--- src/rtl/adq_datapath_if.sv ---
// Bus between the acquisition FSM/host side and the acquisition datapath.
// The master drives control, ADC and read-address inputs. The slave returns status, buffer and statistics.
interface adq_datapath_if #(
  parameter int DW = 12,
  parameter int AW = 4
);
  logic [6:0]       ctrl;
  logic             adc_eoc_raw;
  logic [DW-1:0]    adc_data;
  logic             adc_soc;
  logic             eoc;
  logic             fac;
  logic             busy;
  logic             done;
  logic [AW-1:0]    wr_addr;
  logic [AW-1:0]    rd_addr;
  logic [DW-1:0]    rd_data;
  logic [DW-1:0]    max_val;
  logic [DW-1:0]    min_val;
  logic [DW+AW-1:0] sum;

  modport master (
    output ctrl, adc_eoc_raw, adc_data, rd_addr,
    input  adc_soc, eoc, fac, busy, done, wr_addr, rd_data, max_val, min_val, sum
  );

  modport slave (
    input  ctrl, adc_eoc_raw, adc_data, rd_addr,
    output adc_soc, eoc, fac, busy, done, wr_addr, rd_data, max_val, min_val, sum
  );
endinterface

--- src/rtl/adq_datapath.sv ---
// Acquisition datapath: decodes the FSM control word, synchronises ADC EOC, buffers samples and keeps statistics.
// Latency: control effects on the next clk, eoc 3 clk after the raw rise, rd_data 1 clk. No backpressure; the FSM paces everything.
module adq_datapath #(
  parameter int DW    = 12,
  parameter int AW    = 4,
  parameter int NSAMP = 16
) (
  input  logic          clk,
  input  logic          rst,
  adq_datapath_if.slave bus
);
  localparam logic [AW-1:0] LAST = AW'(NSAMP - 1);

  logic clr, inc, latch, wr_en;
  assign clr   = bus.ctrl[1];
  assign inc   = bus.ctrl[2];
  assign latch = bus.ctrl[4];
  assign wr_en = bus.ctrl[5];

  assign bus.busy    = bus.ctrl[0];
  assign bus.adc_soc = bus.ctrl[3];
  assign bus.done    = bus.ctrl[6];

  logic [AW-1:0]    wr_addr_q;
  logic [DW-1:0]    max_q;
  logic [DW-1:0]    min_q;
  logic [DW+AW-1:0] sum_q;
  logic [DW-1:0]    rd_q;
  logic [2:0]       sync_q;
  logic             eoc_q;
  logic [DW-1:0]    mem [2**AW];

  // sync_q[1] is the synchronised level; sync_q[2] is its previous value for edge detection.
  always_ff @(posedge clk or posedge rst) begin
    if (rst) begin
      sync_q <= '0;
      eoc_q  <= 1'b0;
    end else begin
      sync_q <= {sync_q[1:0], bus.adc_eoc_raw};
      eoc_q  <= sync_q[1] & ~sync_q[2];
    end
  end

  always_ff @(posedge clk or posedge rst) begin
    if (rst) begin
      wr_addr_q <= '0;
      max_q     <= '0;
      min_q     <= '1;
      sum_q     <= '0;
    end else if (clr) begin
      wr_addr_q <= '0;
      max_q     <= '0;
      min_q     <= '1;
      sum_q     <= '0;
    end else begin
      if (latch) begin
        sum_q <= sum_q + (DW+AW)'(bus.adc_data);
        if (bus.adc_data > max_q) max_q <= bus.adc_data;
        if (bus.adc_data < min_q) min_q <= bus.adc_data;
      end
      // Pointer saturates on the last slot so the FSM keeps seeing fac.
      if (inc && (wr_addr_q != LAST)) wr_addr_q <= wr_addr_q + 1'b1;
    end
  end

  always_ff @(posedge clk) begin
    if (wr_en && !clr) mem[wr_addr_q] <= bus.adc_data;
  end

  always_ff @(posedge clk or posedge rst) begin
    if (rst) rd_q <= '0;
    else     rd_q <= mem[bus.rd_addr];
  end

  assign bus.eoc     = eoc_q;
  assign bus.fac     = (wr_addr_q == LAST);
  assign bus.wr_addr = wr_addr_q;
  assign bus.max_val = max_q;
  assign bus.min_val = min_q;
  assign bus.sum     = sum_q;
  assign bus.rd_data = rd_q;
endmodule

--- src/flat_wrapper.sv ---
// flat-port wrapper written by rule: the top's interface ports become plain ports
module adq_datapath_flat 
#(
  parameter int DW    = 12,
  parameter int AW    = 4,
  parameter int NSAMP = 16
)
  (clk, rst, bus_ctrl, bus_adc_eoc_raw, bus_adc_data, bus_rd_addr, bus_adc_soc, bus_eoc, bus_fac, bus_busy, bus_done, bus_wr_addr, bus_rd_data, bus_max_val, bus_min_val, bus_sum);
  adq_datapath_if #(.DW(DW), .AW(AW)) bus_i ();
  input  logic clk;
  input  logic rst;
  input wire logic [$bits(bus_i.ctrl)-1:0] bus_ctrl;
  input wire logic [$bits(bus_i.adc_eoc_raw)-1:0] bus_adc_eoc_raw;
  input wire logic [$bits(bus_i.adc_data)-1:0] bus_adc_data;
  input wire logic [$bits(bus_i.rd_addr)-1:0] bus_rd_addr;
  output wire logic [$bits(bus_i.adc_soc)-1:0] bus_adc_soc;
  output wire logic [$bits(bus_i.eoc)-1:0] bus_eoc;
  output wire logic [$bits(bus_i.fac)-1:0] bus_fac;
  output wire logic [$bits(bus_i.busy)-1:0] bus_busy;
  output wire logic [$bits(bus_i.done)-1:0] bus_done;
  output wire logic [$bits(bus_i.wr_addr)-1:0] bus_wr_addr;
  output wire logic [$bits(bus_i.rd_data)-1:0] bus_rd_data;
  output wire logic [$bits(bus_i.max_val)-1:0] bus_max_val;
  output wire logic [$bits(bus_i.min_val)-1:0] bus_min_val;
  output wire logic [$bits(bus_i.sum)-1:0] bus_sum;
  assign bus_i.ctrl = bus_ctrl;
  assign bus_i.adc_eoc_raw = bus_adc_eoc_raw;
  assign bus_i.adc_data = bus_adc_data;
  assign bus_i.rd_addr = bus_rd_addr;
  assign bus_adc_soc = bus_i.adc_soc;
  assign bus_eoc = bus_i.eoc;
  assign bus_fac = bus_i.fac;
  assign bus_busy = bus_i.busy;
  assign bus_done = bus_i.done;
  assign bus_wr_addr = bus_i.wr_addr;
  assign bus_rd_data = bus_i.rd_data;
  assign bus_max_val = bus_i.max_val;
  assign bus_min_val = bus_i.min_val;
  assign bus_sum = bus_i.sum;
  adq_datapath #(.DW(DW), .AW(AW), .NSAMP(NSAMP)) u_core (.clk(clk), .rst(rst), .bus(bus_i));
endmodule
--- config.mk ---
export PLATFORM = ihp-sg13g2
export DESIGN_NAME = adq_datapath_flat
export DESIGN_NICKNAME = d
export VERILOG_FILES = /design/src/rtl/adq_datapath_if.sv /design/src/rtl/adq_datapath.sv /design/src/flat_wrapper.sv
export SDC_FILE = /design/constraint.sdc
export NUM_CORES = 1
export LEC_CHECK = 0
export ABC_AREA = 1
export ABC_CLOCK_PERIOD_IN_PS = 2700
export BUFFER_PORTS_ARGS = -buffer_cell sg13g2_buf_2
export CORE_ASPECT_RATIO = 1.5
export CORE_MARGIN = 17
export CORE_UTILIZATION = 60
export CTS_CLUSTER_DIAMETER = 30
export DETAILED_ROUTE_END_ITERATION = 8
export PLACE_DENSITY = 0.81
export SLEW_MARGIN = 15
export SYNTH_ARGS = -nofsm -noshare
export SYNTH_HDL_FRONTEND = slang
export SYNTH_SLANG_ARGS = --single-unit
--- constraint.sdc ---
create_clock -name clk -period 2.7 [get_ports clk]
set_input_delay 0.27 -clock clk [delete_from_list [all_inputs] [get_ports clk]]
set_output_delay 0.27 -clock clk [all_outputs]
set_load 0.05 [all_outputs]
==> results of run 1 <==
-- registers in the layout (all words and copies together) (netlist names) --
| register | cells |
|---|---|
| u_core.mem | 192 |
| u_core.sync_q | 3 |
| u_core.bus.rd_data | 12 |
| u_core.bus.min_val | 12 |
| u_core.bus.eoc | 1 |
| u_core.bus.sum | 16 |
| u_core.bus.max_val | 12 |
| u_core.bus.wr_addr | 4 |
-- through the flow --
stage	worst slack [ns]	total power [mW]	instance area, um^2
2_1_floorplan	1.01	6.10	23600
3_3_place_gp	0.717	6.31	24600
3_5_place_dp	0.643	6.34	24600
4_1_cts	0.817	10.8	27400
5_1_grt	0.588	11.0	27400
6_report	0.815	10.8	27400
-- per-layer routing --
metal | vias up | share of wire [%]
Metal1 | 5643 | -
Metal2 | 5035 | 54
Metal3 | 543 | 38
Metal4 | 0 | 7.8
Metal5 | - | 0
-- placed cells by master, fill, tap and decap left out --
| master | count |
|---|---|
| nand2_1 | 359 |
| buf_1 | 154 |
| nand2_2 | 10 |
| o21ai_1 | 305 |
| a21o_1 | 1 |
| buf_8 | 15 |
| a21oi_1 | 89 |
| nor2b_1 | 5 |
| nor4_1 | 3 |
| nand2b_1 | 22 |
| nor3_1 | 5 |
| nor2b_2 | 1 |
| nand4_1 | 3 |
| buf_16 | 50 |
| and2_1 | 6 |
| nand3_1 | 101 |
| a22oi_1 | 15 |
| inv_1 | 143 |
| a221oi_1 | 1 |
| nor2_1 | 37 |
| inv_4 | 5 |
| dfrbpq_1 | 252 |
| nand3b_1 | 8 |
| a21oi_2 | 1 |
| buf_2 | 80 |
| nor2_2 | 1 |
| xor2_1 | 2 |
| tiehi | 192 |
| inv_2 | 13 |
| dlygate4sd3_1 | 1 |
-- timing repair --
item	4_1_cts	5_1_grt
hold buffers	0	1
endpoints found under the hold margin	0	1
setup buffers	0	0
-- synthesized netlist by cell type (all sizes together) --
master  count
nand3     101
inv       139
nand3b      8
buf       110
a21o        1
nor2       38
nand4       3
o21ai     305
tiehi       1
xor2        2
dfrbpq    252
nand2     369
nor2b       6
a221oi      1
a21oi      90
and2        6
a22oi      15
nand2b     22
nor3        5
nor4        3
-- worst paths after layout --
kind,start,endpoint
max in group asynchronous,rst,u_core.bus.rd_data[1]
min,bus_ctrl[1],u_core.bus.wr_addr[3]
min reg2reg,u_core.sync_q[0],u_core.sync_q[1]
max,u_core.bus.min_val[1],u_core.bus.min_val[5]
max reg2reg,u_core.bus.min_val[1],u_core.bus.min_val[5]
min in group asynchronous,rst,u_core.bus.sum[4]
-- power breakdown --
| part | total [mW] | switching, mW | internal (mW) |
|---|---|---|---|
| logic | 0.775 | 0.538 | 0.237 |
| registers | 5.56 | 0.112 | 5.44 |
| clock network | 4.46 | 1.34 | 3.12 |
| total | 10.8 | 1.99 | 8.80 |
-- cells by family after synthesis --
group	after synthesis	share of synthesized area, %
buffers and inverters	249	7.21
other	1	0.0327
AO/OA/AOI/OAI	412	17.0
flip-flops	252	55.6
AND/OR/NAND/NOR	561	20.0
XOR/XNOR	2	0.131
-- layout make-up --
type                    instances  area [um^2]  share of cell area [%]
clock buffers                  65         2620                    9.57
clock inverters                22          167                   0.609
inverters                     139          760                    2.78
multi-input cells             975         8240                    30.1
flip-flops and latches        252        12300                    45.1
tie cells                     192         1390                    5.09
repair buffers                235         1860                    6.79
==> impl.org, run 1 <==
** Clocking
- H-tree level count :: 3
- Sinks on the clock net :: 252
- In this run, CTS created clock tree buffers numbering 53.
- The cell sitting at the root of the clock tree is a buf_8.
- Clock insertion delay at the later pin of the skew report :: 0.31 ns
- Counting along the longest clock path gives a buffer depth of 3.
- Clock transition time at the flip-flop clock pins of the worst setup and hold paths :: 0.02 ns
- In this run, post-CTS repair resized a total of 0 instances.
- TritonCTS clock tree :: done

** Timing
- Final clock period utilization by the worst path :: 69.8%
- Worst Tran Pin Value :: 0.375 ns
- For the final routed database, the setup TNS stands at 0 ns.
- The number of max-fanout violations in the final report was 0.
- The worst pin sits at a relative slew slack of 85.1%.
- Worst-case hold slack :: 0.153 ns
- Final worst path period need :: 1.88 ns
- On the final layout, the worst clock skew is 0.0118 ns.
- RSZ-0062 raised after global routing :: false
- Static timing analysis puts the maximum clock frequency at 0.531 GHz.
- Setup violations remaining at the end of the flow were counted as 0.
- Final hold viol count :: 0
- The max-slew violation count is 0.

** Synth
- Post-synth top area share :: 55.6%
- After synthesis the netlist holds a flip-flop and latch count of 252.
- For this run, the number of Yosys warnings is 1.
- Library cell with the largest summed area after synthesis :: dfrbpq_1
- Synthesis handed over a netlist of 1477 instances.
- Sequential element share of the synthesized area :: 55.6%
- Each instance of the synthesized netlist takes up on average 15.0 um^2.
- Main area contributors after synthesis :: dfrbpq_1 56%, o21ai_1 12%, nand2_1 12%, nand3_1 4.1%, a21oi_1 3.6%
- In this run the cell area of the synthesized design comes to 22200 um^2.
- The synthesized netlist contains 28 unique library cells.

** Die
- Core area :: 36100 um^2
- Tap cells :: 0
- Measured along the y axis, the die boundary spans 270 um.
- Count of boundary I/O pins :: 87
- In this run the core area contains 61 standard-cell rows.
- Die Wd :: 191 um
- The die covers 51500 um^2.
- Initial standard-cell utilization of the core :: 61.5%

** Global route
- Antenna violations before repair :: 0
- Global routing used 15.3% of the available Metal3 tracks.
- The via count of the first global-routing pass was 10500.
- Global routing used 11.7% of the available tracks.
- For this run the aggregate overflow at the end of global routing stands at 0.
- The layer flagged by global routing as most heavily used is Metal2.
- Entering global routing, the biggest net connects 9 pins.
- Fraction of Metal2 tracks used by global routing :: 32.8%
- Global routing consumed, on the Metal4 layer, 0.579% of the routing resources.
- The first global-routing pass estimated 71.1 mm of wire.

** Finish
- Measured on the finished design, the core utilization comes to 75.9%.
- The number of antenna diodes in the final layout is 0.
- Signed area change from the synthesized netlist to the final layout :: 23.4%
- The count of cells in the finished layout, fillers not included, comes to 1880.
- The layout has 1531 filler cells.
- Final-stage net count :: 1874
- Ratio of cells with drive above 1 in the final layout :: 9.36%

** Drt
- Total Routed Length :: 45.7 mm
- In the routed design, unresolved DRC markers number 0.
- Length of routed wiring on Metal2 :: 24.9 mm
- Number of vias in the routed layout :: 11200
- Detailed-routed wire length on Metal4 :: 3.54 mm
- After detailed routing, the number of vias per cell comes to 5.97.
- In this run the remaining antenna-violating nets after routing total 0.
- The routed design uses 17.3 mm of Metal3 wire.
- Iteration-0 DRC Markers :: 744
- The pre-antenna-repair detailed-routing pass consisted of 4 iterations.
- Routed length per instance :: 24.3 um

** Setup path
- Critical path's slowest cell :: nor2_1
- Critical path peak fanout :: 8
- CP Data Arrival Time :: 2.08 ns
- Count of buffer and inverter cells on the critical path :: 2
- The critical path is of the register to register type.
- The worst setup path is captured at a register.
- Dominant cell type by count on the critical path :: nand2_1
- Setup slack on the worst reg-to-reg path comes out at 0.82 ns.
- At the worst endpoint, the required time is 2.90 ns.
- Stages on worst setup path :: 15
- Chain of cells forming the critical path :: inv_1 -> a22oi_1 -> nand3b_1 -> a21o_1 -> o21ai_1 -> o21ai_1 -> nand2_1 -> nand3_1 -> a21oi_1 -> nand2b_1 -> nand3_1 -> nor2_1 -> buf_1 -> nand2_1 -> nand2_1
- FF-to-FF path depth :: 15
- Type of element launching the critical path :: register
- Broken down by cell family, the worst path's largest delay share belongs to simple AND/OR/NAND/NOR gates.
- Worst stage delay on the critical path :: 0.23 ns

** Placement
- Count of input and output buffers :: 80
- Routability Congestion :: 0.531
- Cell Count Post-Placement :: 1792
- The wire-length estimate of the detail-placed layout is 34.2 mm.

** Hold path
- Along the worst hold path, the cell count comes to 2.
- The worst hold path belongs to the class primary input to register.

** Job
- Total of max-cap violations :: 0

** Pwr
- Cell leakage power :: 730 nW
- Dividing total power by cell area gives a power density of 394 nW/um^2.
- VDD IR-drop max :: 0.00742 V

** Status
- Run status :: complete, no violations
Power figures use the tool's default switching activity.
==> run 2: changes to the inputs <==
Settings changed: ABC_AREA 1 to 0, ABC_CLOCK_PERIOD_IN_PS 2700 to 1600, CORE_UTILIZATION 60 to 54, PLACE_DENSITY 0.81 to 0.77.
Clock period 2.7 ns to 1.6 ns, I/O delays scaled along.
==> run 2 against run 1 <==
  * Critical path depth down 5
  * Clock-buffer cell count increased by 1
  * Worst setup slack worse by 0.78 ns
  * Register-to-register slack worse by 0.78 ns
  * First-iteration DRC count fell by 20%
  * Highest routed layer is now Metal5
  * Critical path type unchanged
  * Die area increased by 11%
  * Non-clock buffer count increased by 6
  * Sequential power rose by 71%
==> impl.org, run 2 <==
** Status
- The run finished with clean final reports.

** Synth
- Yosys Warn Count :: 1
- Post-synth top area share :: 54.7%
- Library cell with the largest summed area after synthesis :: dfrbpq_1
- The mapped netlist covers 22500 um^2.
- Among all flip-flop cells after synthesis, the most frequent one is dfrbpq_1.
- Mean post-synth cell area :: 21.9 um^2
- Commonest cells in the netlist :: 252 x dfrbpq_1, 160 x mux2_1, 84 x buf_1, 84 x o21ai_1, 79 x nand2_1
- In this run, distinct cell masters in the synthesized netlist total 38.
- Most frequent cell after synthesis :: dfrbpq_1
- Main area contributors after synthesis :: dfrbpq_1 55%, mux2_1 13%, mux4_1 10%, o21ai_1 3.4%, buf_1 2.7%
- The synthesized design contains 252 register bits.
- In the synthesized netlist, the number of instances is 1030.
- For this run, the register share of the synthesized area comes to 54.7%.

** Drt
- For this run, the detailed router's first-pass iteration total came to 5.
- For this run, design rule violations remaining after detail routing come to 0.
- The routed design uses 1.71 mm of Metal4 wire.
- The detailed router put a total of 24.9 mm of wire on Metal2.
- After detailed routing, the average wire length per cell comes to 29.7 um.
- For this block, the routed nets add up to 43.0 mm of wire.
- Detailed routing placed a total of 16.3 mm of wire on Metal3.
- After detailed routing, the number of vias per cell comes to 6.16.
- Post-detailed-route count of antenna-violating nets :: 0
- In this run, the number of DRC markers left after iteration 0 of detailed routing was 594.
- The routed layout has 8924 vias.

** Die
- Die height :: 284 um
- Tap insertion was completed with 0 tapcells.
- Row cnt :: 65
- Core area :: 40900 um^2
- Initial standard-cell utilization of the core :: 55.1%
- The floorplan step defined a die boundary enclosing 57100 um^2.
- Pin placement for this block handled 87 I/O pins.
- Die Wd :: 201 um

** Clocking
- For the worst-skew pair, the clock arrives at the later sink with an insertion delay of 0.32 ns.
- The clock tree synthesis step divided the H-tree into 3 levels.
- Sinks on the clock net :: 252
- Clock transition time at the flip-flop clock pins of the worst setup and hold paths :: 0.02 ns
- Clock Tree Root :: buf_8
- Total clock buffers created by CTS :: 56
- The clock passes through at most 3 buffers.
- TritonCTS clock tree :: done

** Timing
- Headroom to the max-slew limit came out at 88.1%.
- The number of max-fanout violations in the final report was 0.
- Total count of max-transition violations in the final report :: 0
- Final clock period utilization by the worst path :: 98.0%
- Across the routed clock network, the largest skew measured is 0.00702 ns.
- Setup repair after global routing could not meet its margin everywhere.
- Timing would allow up to 0.638 GHz.
- After layout, the minimum clock period comes to 1.57 ns.
- Worst-case hold slack :: 0.0482 ns
- For the pin with the worst max-slew slack, the measured transition is 0.298 ns.
- Setup violations remaining at the end of the flow were counted as 0.
- The final count of hold timing violations was 0.

** Setup path
- STA classifies the critical path startpoint as a register.
- The largest individual stage delay along the critical path comes from the cell dfrbpq_2.
- Dominant cell type by count on the critical path :: mux2_1
- Critical path peak fanout :: 5
- CP Class :: register to register
- Type of element capturing the critical path :: register
- For the worst setup path, the data arrival time is 1.77 ns.
- STA puts the critical path data required time at 1.80 ns.
- Worst stage delay on the critical path :: 0.20 ns
- Walking the worst path, the cells encountered are a22oi_1 -> o21ai_1 -> buf_2 -> a21oi_2 -> buf_1 -> nor3_2 -> a221oi_1 -> or3_1 -> mux2_1 -> mux2_1.

** Global route
- The total overflow left after global routing is 0.
- The first global-routing pass estimated 65.1 mm of wire.
- Global routing consumed, over all layers together, 9.97% of the routing resources.
- The initial antenna violation count was 0.
- Number of global-route vias before repair :: 9083
- Entering global routing, the biggest net connects 9 pins.

** Finish
- Ratio of cells with drive above 1 in the final layout :: 15.7%
- The register with the most flip-flops in the final layout is u_core.mem.
- In the final design database the tool counted 1440 nets.
- Leaving out fill and tap cells, the most frequent cells in the layout are 248 x dfrbpq_1, 192 x tiehi, 160 x mux2_1.
- From synthesis to final layout, the design area changed by 24.7%.
- Leaving out fill and tap cells, the most frequent cell in the layout is dfrbpq_1.
- 0 antenna diodes ended up in the layout.
- The register with the most flip-flops in the layout has 192 of them.
- Cells fill 68.7% of the core in the end.
- Final std cell area, no fill :: 28100 um^2

** Placement
- The wire-length estimate of the detail-placed layout is 33.0 mm.
- Placed Instance Area :: 25100 um^2
- Count of input and output buffers :: 80
- The congestion estimate from routability-driven global placement came to 0.541.

** Job
- Total of max-cap violations :: 0

** Pwr
- The completed layout was analyzed and its total power is 18.8 mW.
- The analysis attributes to cell leakage a power of 1020 nW.
- Pwr/cell area :: 668 nW/um^2
- VDD IR-drop max :: 0.0160 V

** Hold path
- Path type of the worst min-delay path :: primary input to register
[run 2: cell count changes after synthesis, sizes merged, moves of 9 or more]
cell and change:
inv -106, nand2 -289, nand3 -77, xor2 +9
a221oi +13, nor2b +18, and3 +12, o21ai -221
mux4 +60, nor3 +9, nand2b -10, mux2 +160
a21oi -56, a21o +12
[run 2: area by class of cell]
class                   count  area, um^2
clock buffers              66        2670
fillers                  1775       12800
clock inverters            27         198
tie cells                 192        1390
flip-flops and latches    252       12400
multi-input cells         638        9220
inverters                  33         181
repair buffers            241        2110
[run 2: repair_timing]
action / in CTS / in global routing
hold buffers: 1 / 0
hold endpoints to repair: 1 / 0
gates resized for setup: 1 / 19
setup buffers: 2 / 5
setup endpoints to repair: 6 / 31
pin swaps: 3 / 10
[run 2: per-layer routing]
| layer | vias up | global-route usage, % | part of all wire [%] |
|---|---|---|---|
| Metal5 | - | 0 | 0.079 |
| Metal4 | 3 | 0.235 | 4.0 |
| Metal3 | 246 | 13.6 | 38 |
| Metal2 | 4112 | 27.3 | 58 |
| Metal1 | 4563 | - | - |
[run 2: logic make-up after synthesis]
group	after synthesis	synth area share [%]
simple gates	240	9.27
buf+inv	139	4.64
other cells	1	0.0322
xor+xnor	18	1.16
compound gates	160	7.13
flops	252	54.7
mux	220	23.0
[run 2: stage by stage]
| step | setup TNS (ns) | cells | setup slack (ns) |
|---|---|---|---|
| 2_1_floorplan | -0.0134 | 1221 | -0.00562 |
| 3_3_place_gp | -0.0835 | 1348 | -0.0204 |
| 3_5_place_dp | -0.463 | 1348 | -0.0902 |
| 4_1_cts | 0 | 1444 | 0.00783 |
| 5_1_grt | -0.764 | 1449 | -0.0879 |
| 6_report | 0 | 1449 | 0.0320 |
[run 2: where the power goes]
part | switching [mW] | internal [mW]
combinational | 0.895 | 0.734
sequential | 0.239 | 9.26
clock | 2.28 | 5.37
[run 2: worst max-delay path: cells and delay by family (launching register included)]
kind | cells | cell delay, ns
compound gates | 4 | 0.42
buf+inv | 2 | 0.24
flops | 1 | 0.20
mux | 2 | 0.29
simple gates | 2 | 0.30
[run 2: final timing paths]
path	to	slack [ns]	start	depth (start not counted)
max	u_core.bus.sum[7]	0.03	u_core.bus.sum[1]	10
min	u_core.bus.min_val[8]	0.05	bus_adc_data[8]	2
max in group asynchronous	u_core.bus.rd_data[1]	1.00	rst	4
min reg2reg	u_core.sync_q[1]	0.20	u_core.sync_q[0]	0
max reg2reg	u_core.bus.sum[7]	0.03	u_core.bus.sum[1]	10
min in group asynchronous	u_core.bus.sum[10]	0.21	rst	2
==> run 3: changes to the inputs <==
Settings changed: CORE_UTILIZATION 54 to 40, PLACE_DENSITY 0.77 to 0.59, SKIP_LAST_GASP set to 1.
==> run 3 against run 2 <==
  * The flow now finishes with violations (max-fanout violations)
  * Maximum frequency rose by 2.7%
  * Hold slack improved by 0.024 ns
  * Wire length rose by 5.1%
  * Largest power group is now clock
==> impl.org, run 3 (synthesis results as in run 2) <==
** Placement
- Worst slack after detailed placement :: -0.0432 ns
- Count of input and output buffers :: 80
- Summed over all nets, the half-perimeter wirelength after detailed placement is 34.7 mm.
- The congestion estimate from routability-driven global placement came to 0.514.

** Die
- Count of boundary I/O pins :: 87
- The floorplan step defined a die boundary enclosing 74000 um^2.
- After floorplanning, the core was sized to cover 55600 um^2.
- Row generation in the floorplan step produced 76 rows.
- Measured along the x axis, the die boundary spans 228 um.
- Initial standard-cell utilization of the core :: 40.6%
- Die height :: 325 um
- The design received a total of 0 well taps at floorplan.

** Setup path
- Critical path peak fanout :: 8
- Tracing the worst setup path back leads to its startpoint at u_core.bus.max_val[1].
- Type of element capturing the critical path :: register
- STA classifies the critical path startpoint as a register.
- The startpoint identified for the worst register-to-register timing path is u_core.bus.max_val[1].
- CP Class :: register to register
- Required time of the critical path :: 1.76 ns
- CP Data Arrival Time :: 1.69 ns

** Clocking
- Sinks on the clock net :: 252
- In this run the number of H-tree levels came out at 4.
- In this run, CTS created clock tree buffers numbering 76.
- Clock tree synthesis selected as its root buffer the cell buf_16.
- TritonCTS built the clock tree.
- The longest clock path from root to sink contains 3 buffers.
- Clock latency on the worst-skew pair, taken at its later pin, is 0.31 ns.
- Clock transition time at the flip-flop clock pins of the worst setup and hold paths :: 0.02 ns

** Hold path
- Launch point of the worst hold path :: bus_adc_data[3]
- The tightest min-delay check is of the primary input to register type.

** Pwr
- Design internal power :: 17.8 mW
- Cell leakage power :: 1860 nW
- Power dissipated by switching net loads :: 3.92 mW
- Pwr/cell area :: 739 nW/um^2
- Of the total power, the share spent switching nets is 18.0%.
- Portion of total power attributed to sequential cells :: 43.6%
- The clock network accounts for 48.9% of the total power.
- Combinational logic burns 7.5% of the power.
- VDD IR-drop max :: 0.00791 V

** Finish
- Cells fill 53.0% of the core in the end.
- The register with the most flip-flops in the layout has 192 of them.
- The repair_antennas step left the layout with diodes totalling 0.
- Most common cell after layout, fill and taps aside :: dfrbpq_1
- Fill cells :: 2958
- Commonest non-fill, non-tap cells in the layout :: 247 x dfrbpq_1, 192 x tiehi, 160 x mux2_1
- Ratio of cells with drive above 1 in the final layout :: 17.1%
- Register bank with the most flops :: u_core.mem
- Final-stage net count :: 1469
- From synthesis to final layout, the design area changed by 30.6%.

** Timing
- Setup violations remaining at the end of the flow were counted as 0.
- For the pin with the worst max-slew slack, the measured transition is 0.368 ns.
- Setup repair after global routing could not meet its margin everywhere.
- The max-slew violation count came to 0.
- For this run, the top clock speed supported by timing is 0.655 GHz.
- Final worst path period need :: 1.53 ns
- Max Clock Skew :: 0.00725 ns
- Rel. slew slack :: 85.3%
- The final count of hold timing violations was 0.
- Number of max-fanout violations in the final report :: 1
- Of the available clock period, the critical path in the final layout requires 95.5%.
- Smallest setup slack after layout :: 0.0725 ns

** Drt
- Detailed-routed wire length on Metal4 :: 1.39 mm
- Total Routed Length :: 45.2 mm
- Mean number of vias per cell :: 6.01
- Metal3 routed WL :: 17.7 mm
- Length of routed wiring on Metal2 :: 26.1 mm
- The detailed router finished its first iteration with 483 violations.
- Routed length per instance :: 30.4 um
- The first TritonRoute pass finished after 4 iterations.
- After detailed routing, the number of remaining DRC violations is 0.
- Number of vias in the routed layout :: 8925
- Post-detailed-route count of antenna-violating nets :: 0

** Status
- Run status :: finished with violations
- Violations in the final reports :: max-fanout violations

** Global route
- The first global-routing pass estimated 68.9 mm of wire.
- The total overflow left after global routing is 0.
- Largest net degree at the start of global routing :: 17
- The via count of the first global-routing pass came to 9237.
- Global-route total usage across every layer :: 8.14%
- Antenna violations before repair :: 0

** Job
- Across the run, the number of max-cap violations was 0.
[run 3: through the flow]
stage | instance area, um^2 | setup TNS, ns | hold WS [ns] | std cells | power [mW]
final | 29400 | 0 | 0.0722 | 1486 | 21.8
after global routing | 29400 | -0.0177 | 0.0537 | 1486 | 22.3
after CTS | 29400 | 0 | 0.0311 | 1481 | 21.9
after detailed placement | 25200 | -0.294 | 0.189 | 1359 | 11.2
after global placement | 25200 | -0.00346 | 0.184 | 1359 | 11.1
after floorplan | 23900 | -0.0134 | 0.184 | 1221 | 10.7
[run 3: power by group through the flow]
stage               Sequential [mW]  Clock (mW)  Combinational, mW
floorplan                      9.63           0               1.07
global placement               9.55           0               1.59
detailed placement             9.56           0               1.61
CTS                            9.50        10.7               1.62
global route                   9.55        11.0               1.77
finish                         9.50        10.6               1.62
[run 3: routing by layer]
layer | vias to the layer above | GRT usage (%) | part of all wire, %
Metal5 | - | 0 | 0
Metal4 | 0 | 0.190 | 3.1
Metal3 | 181 | 11.4 | 39
Metal2 | 4116 | 21.9 | 58
Metal1 | 4628 | - | -
[run 3: final cells by class]
| cell class | count | area, um^2 | share of cell area, % |
|---|---|---|---|
| clock buffers | 87 | 3880 | 13.2 |
| clock inverters | 34 | 245 | 0.832 |
| inverters | 33 | 181 | 0.616 |
| multi-input cells | 638 | 9160 | 31.1 |
| flip-flops and latches | 252 | 12400 | 42.0 |
| tie cells | 192 | 1390 | 4.73 |
| repair buffers | 250 | 2220 | 7.55 |
[run 3: worst paths after layout]
kind,cells past startpoint,to,slack (ns)
setup / recovery,10,u_core.bus.max_val[5],0.07
hold / removal,2,u_core.bus.min_val[3],0.07
setup reg to reg,10,u_core.bus.max_val[5],0.07
hold reg to reg,0,u_core.sync_q[1],0.19
max in group asynchronous,4,u_core.bus.min_val[6],0.87
min in group asynchronous,2,u_core.bus.sum[14],0.21
[run 3: timing repair]
action / in CTS / in global routing
hold buffers: 1 / 0
resized for setup: 0 / 8
setup buffers: 0 / 5
hold endpoints to repair: 1 / 0
setup endpoints to repair: 0 / 28
[run 3: worst max-delay path, stage by stage, from the launching register on]
cell and delay, ns:
dfrbpq_2 0.18, buf_1 0.10, nor2b_1 0.10, nor4_1 0.15, nand4_1 0.18, mux2_1 0.16, nand2_1 0.06, a21o_1 0.16
buf_8 0.13, o21ai_1 0.07, a21oi_1 0.10
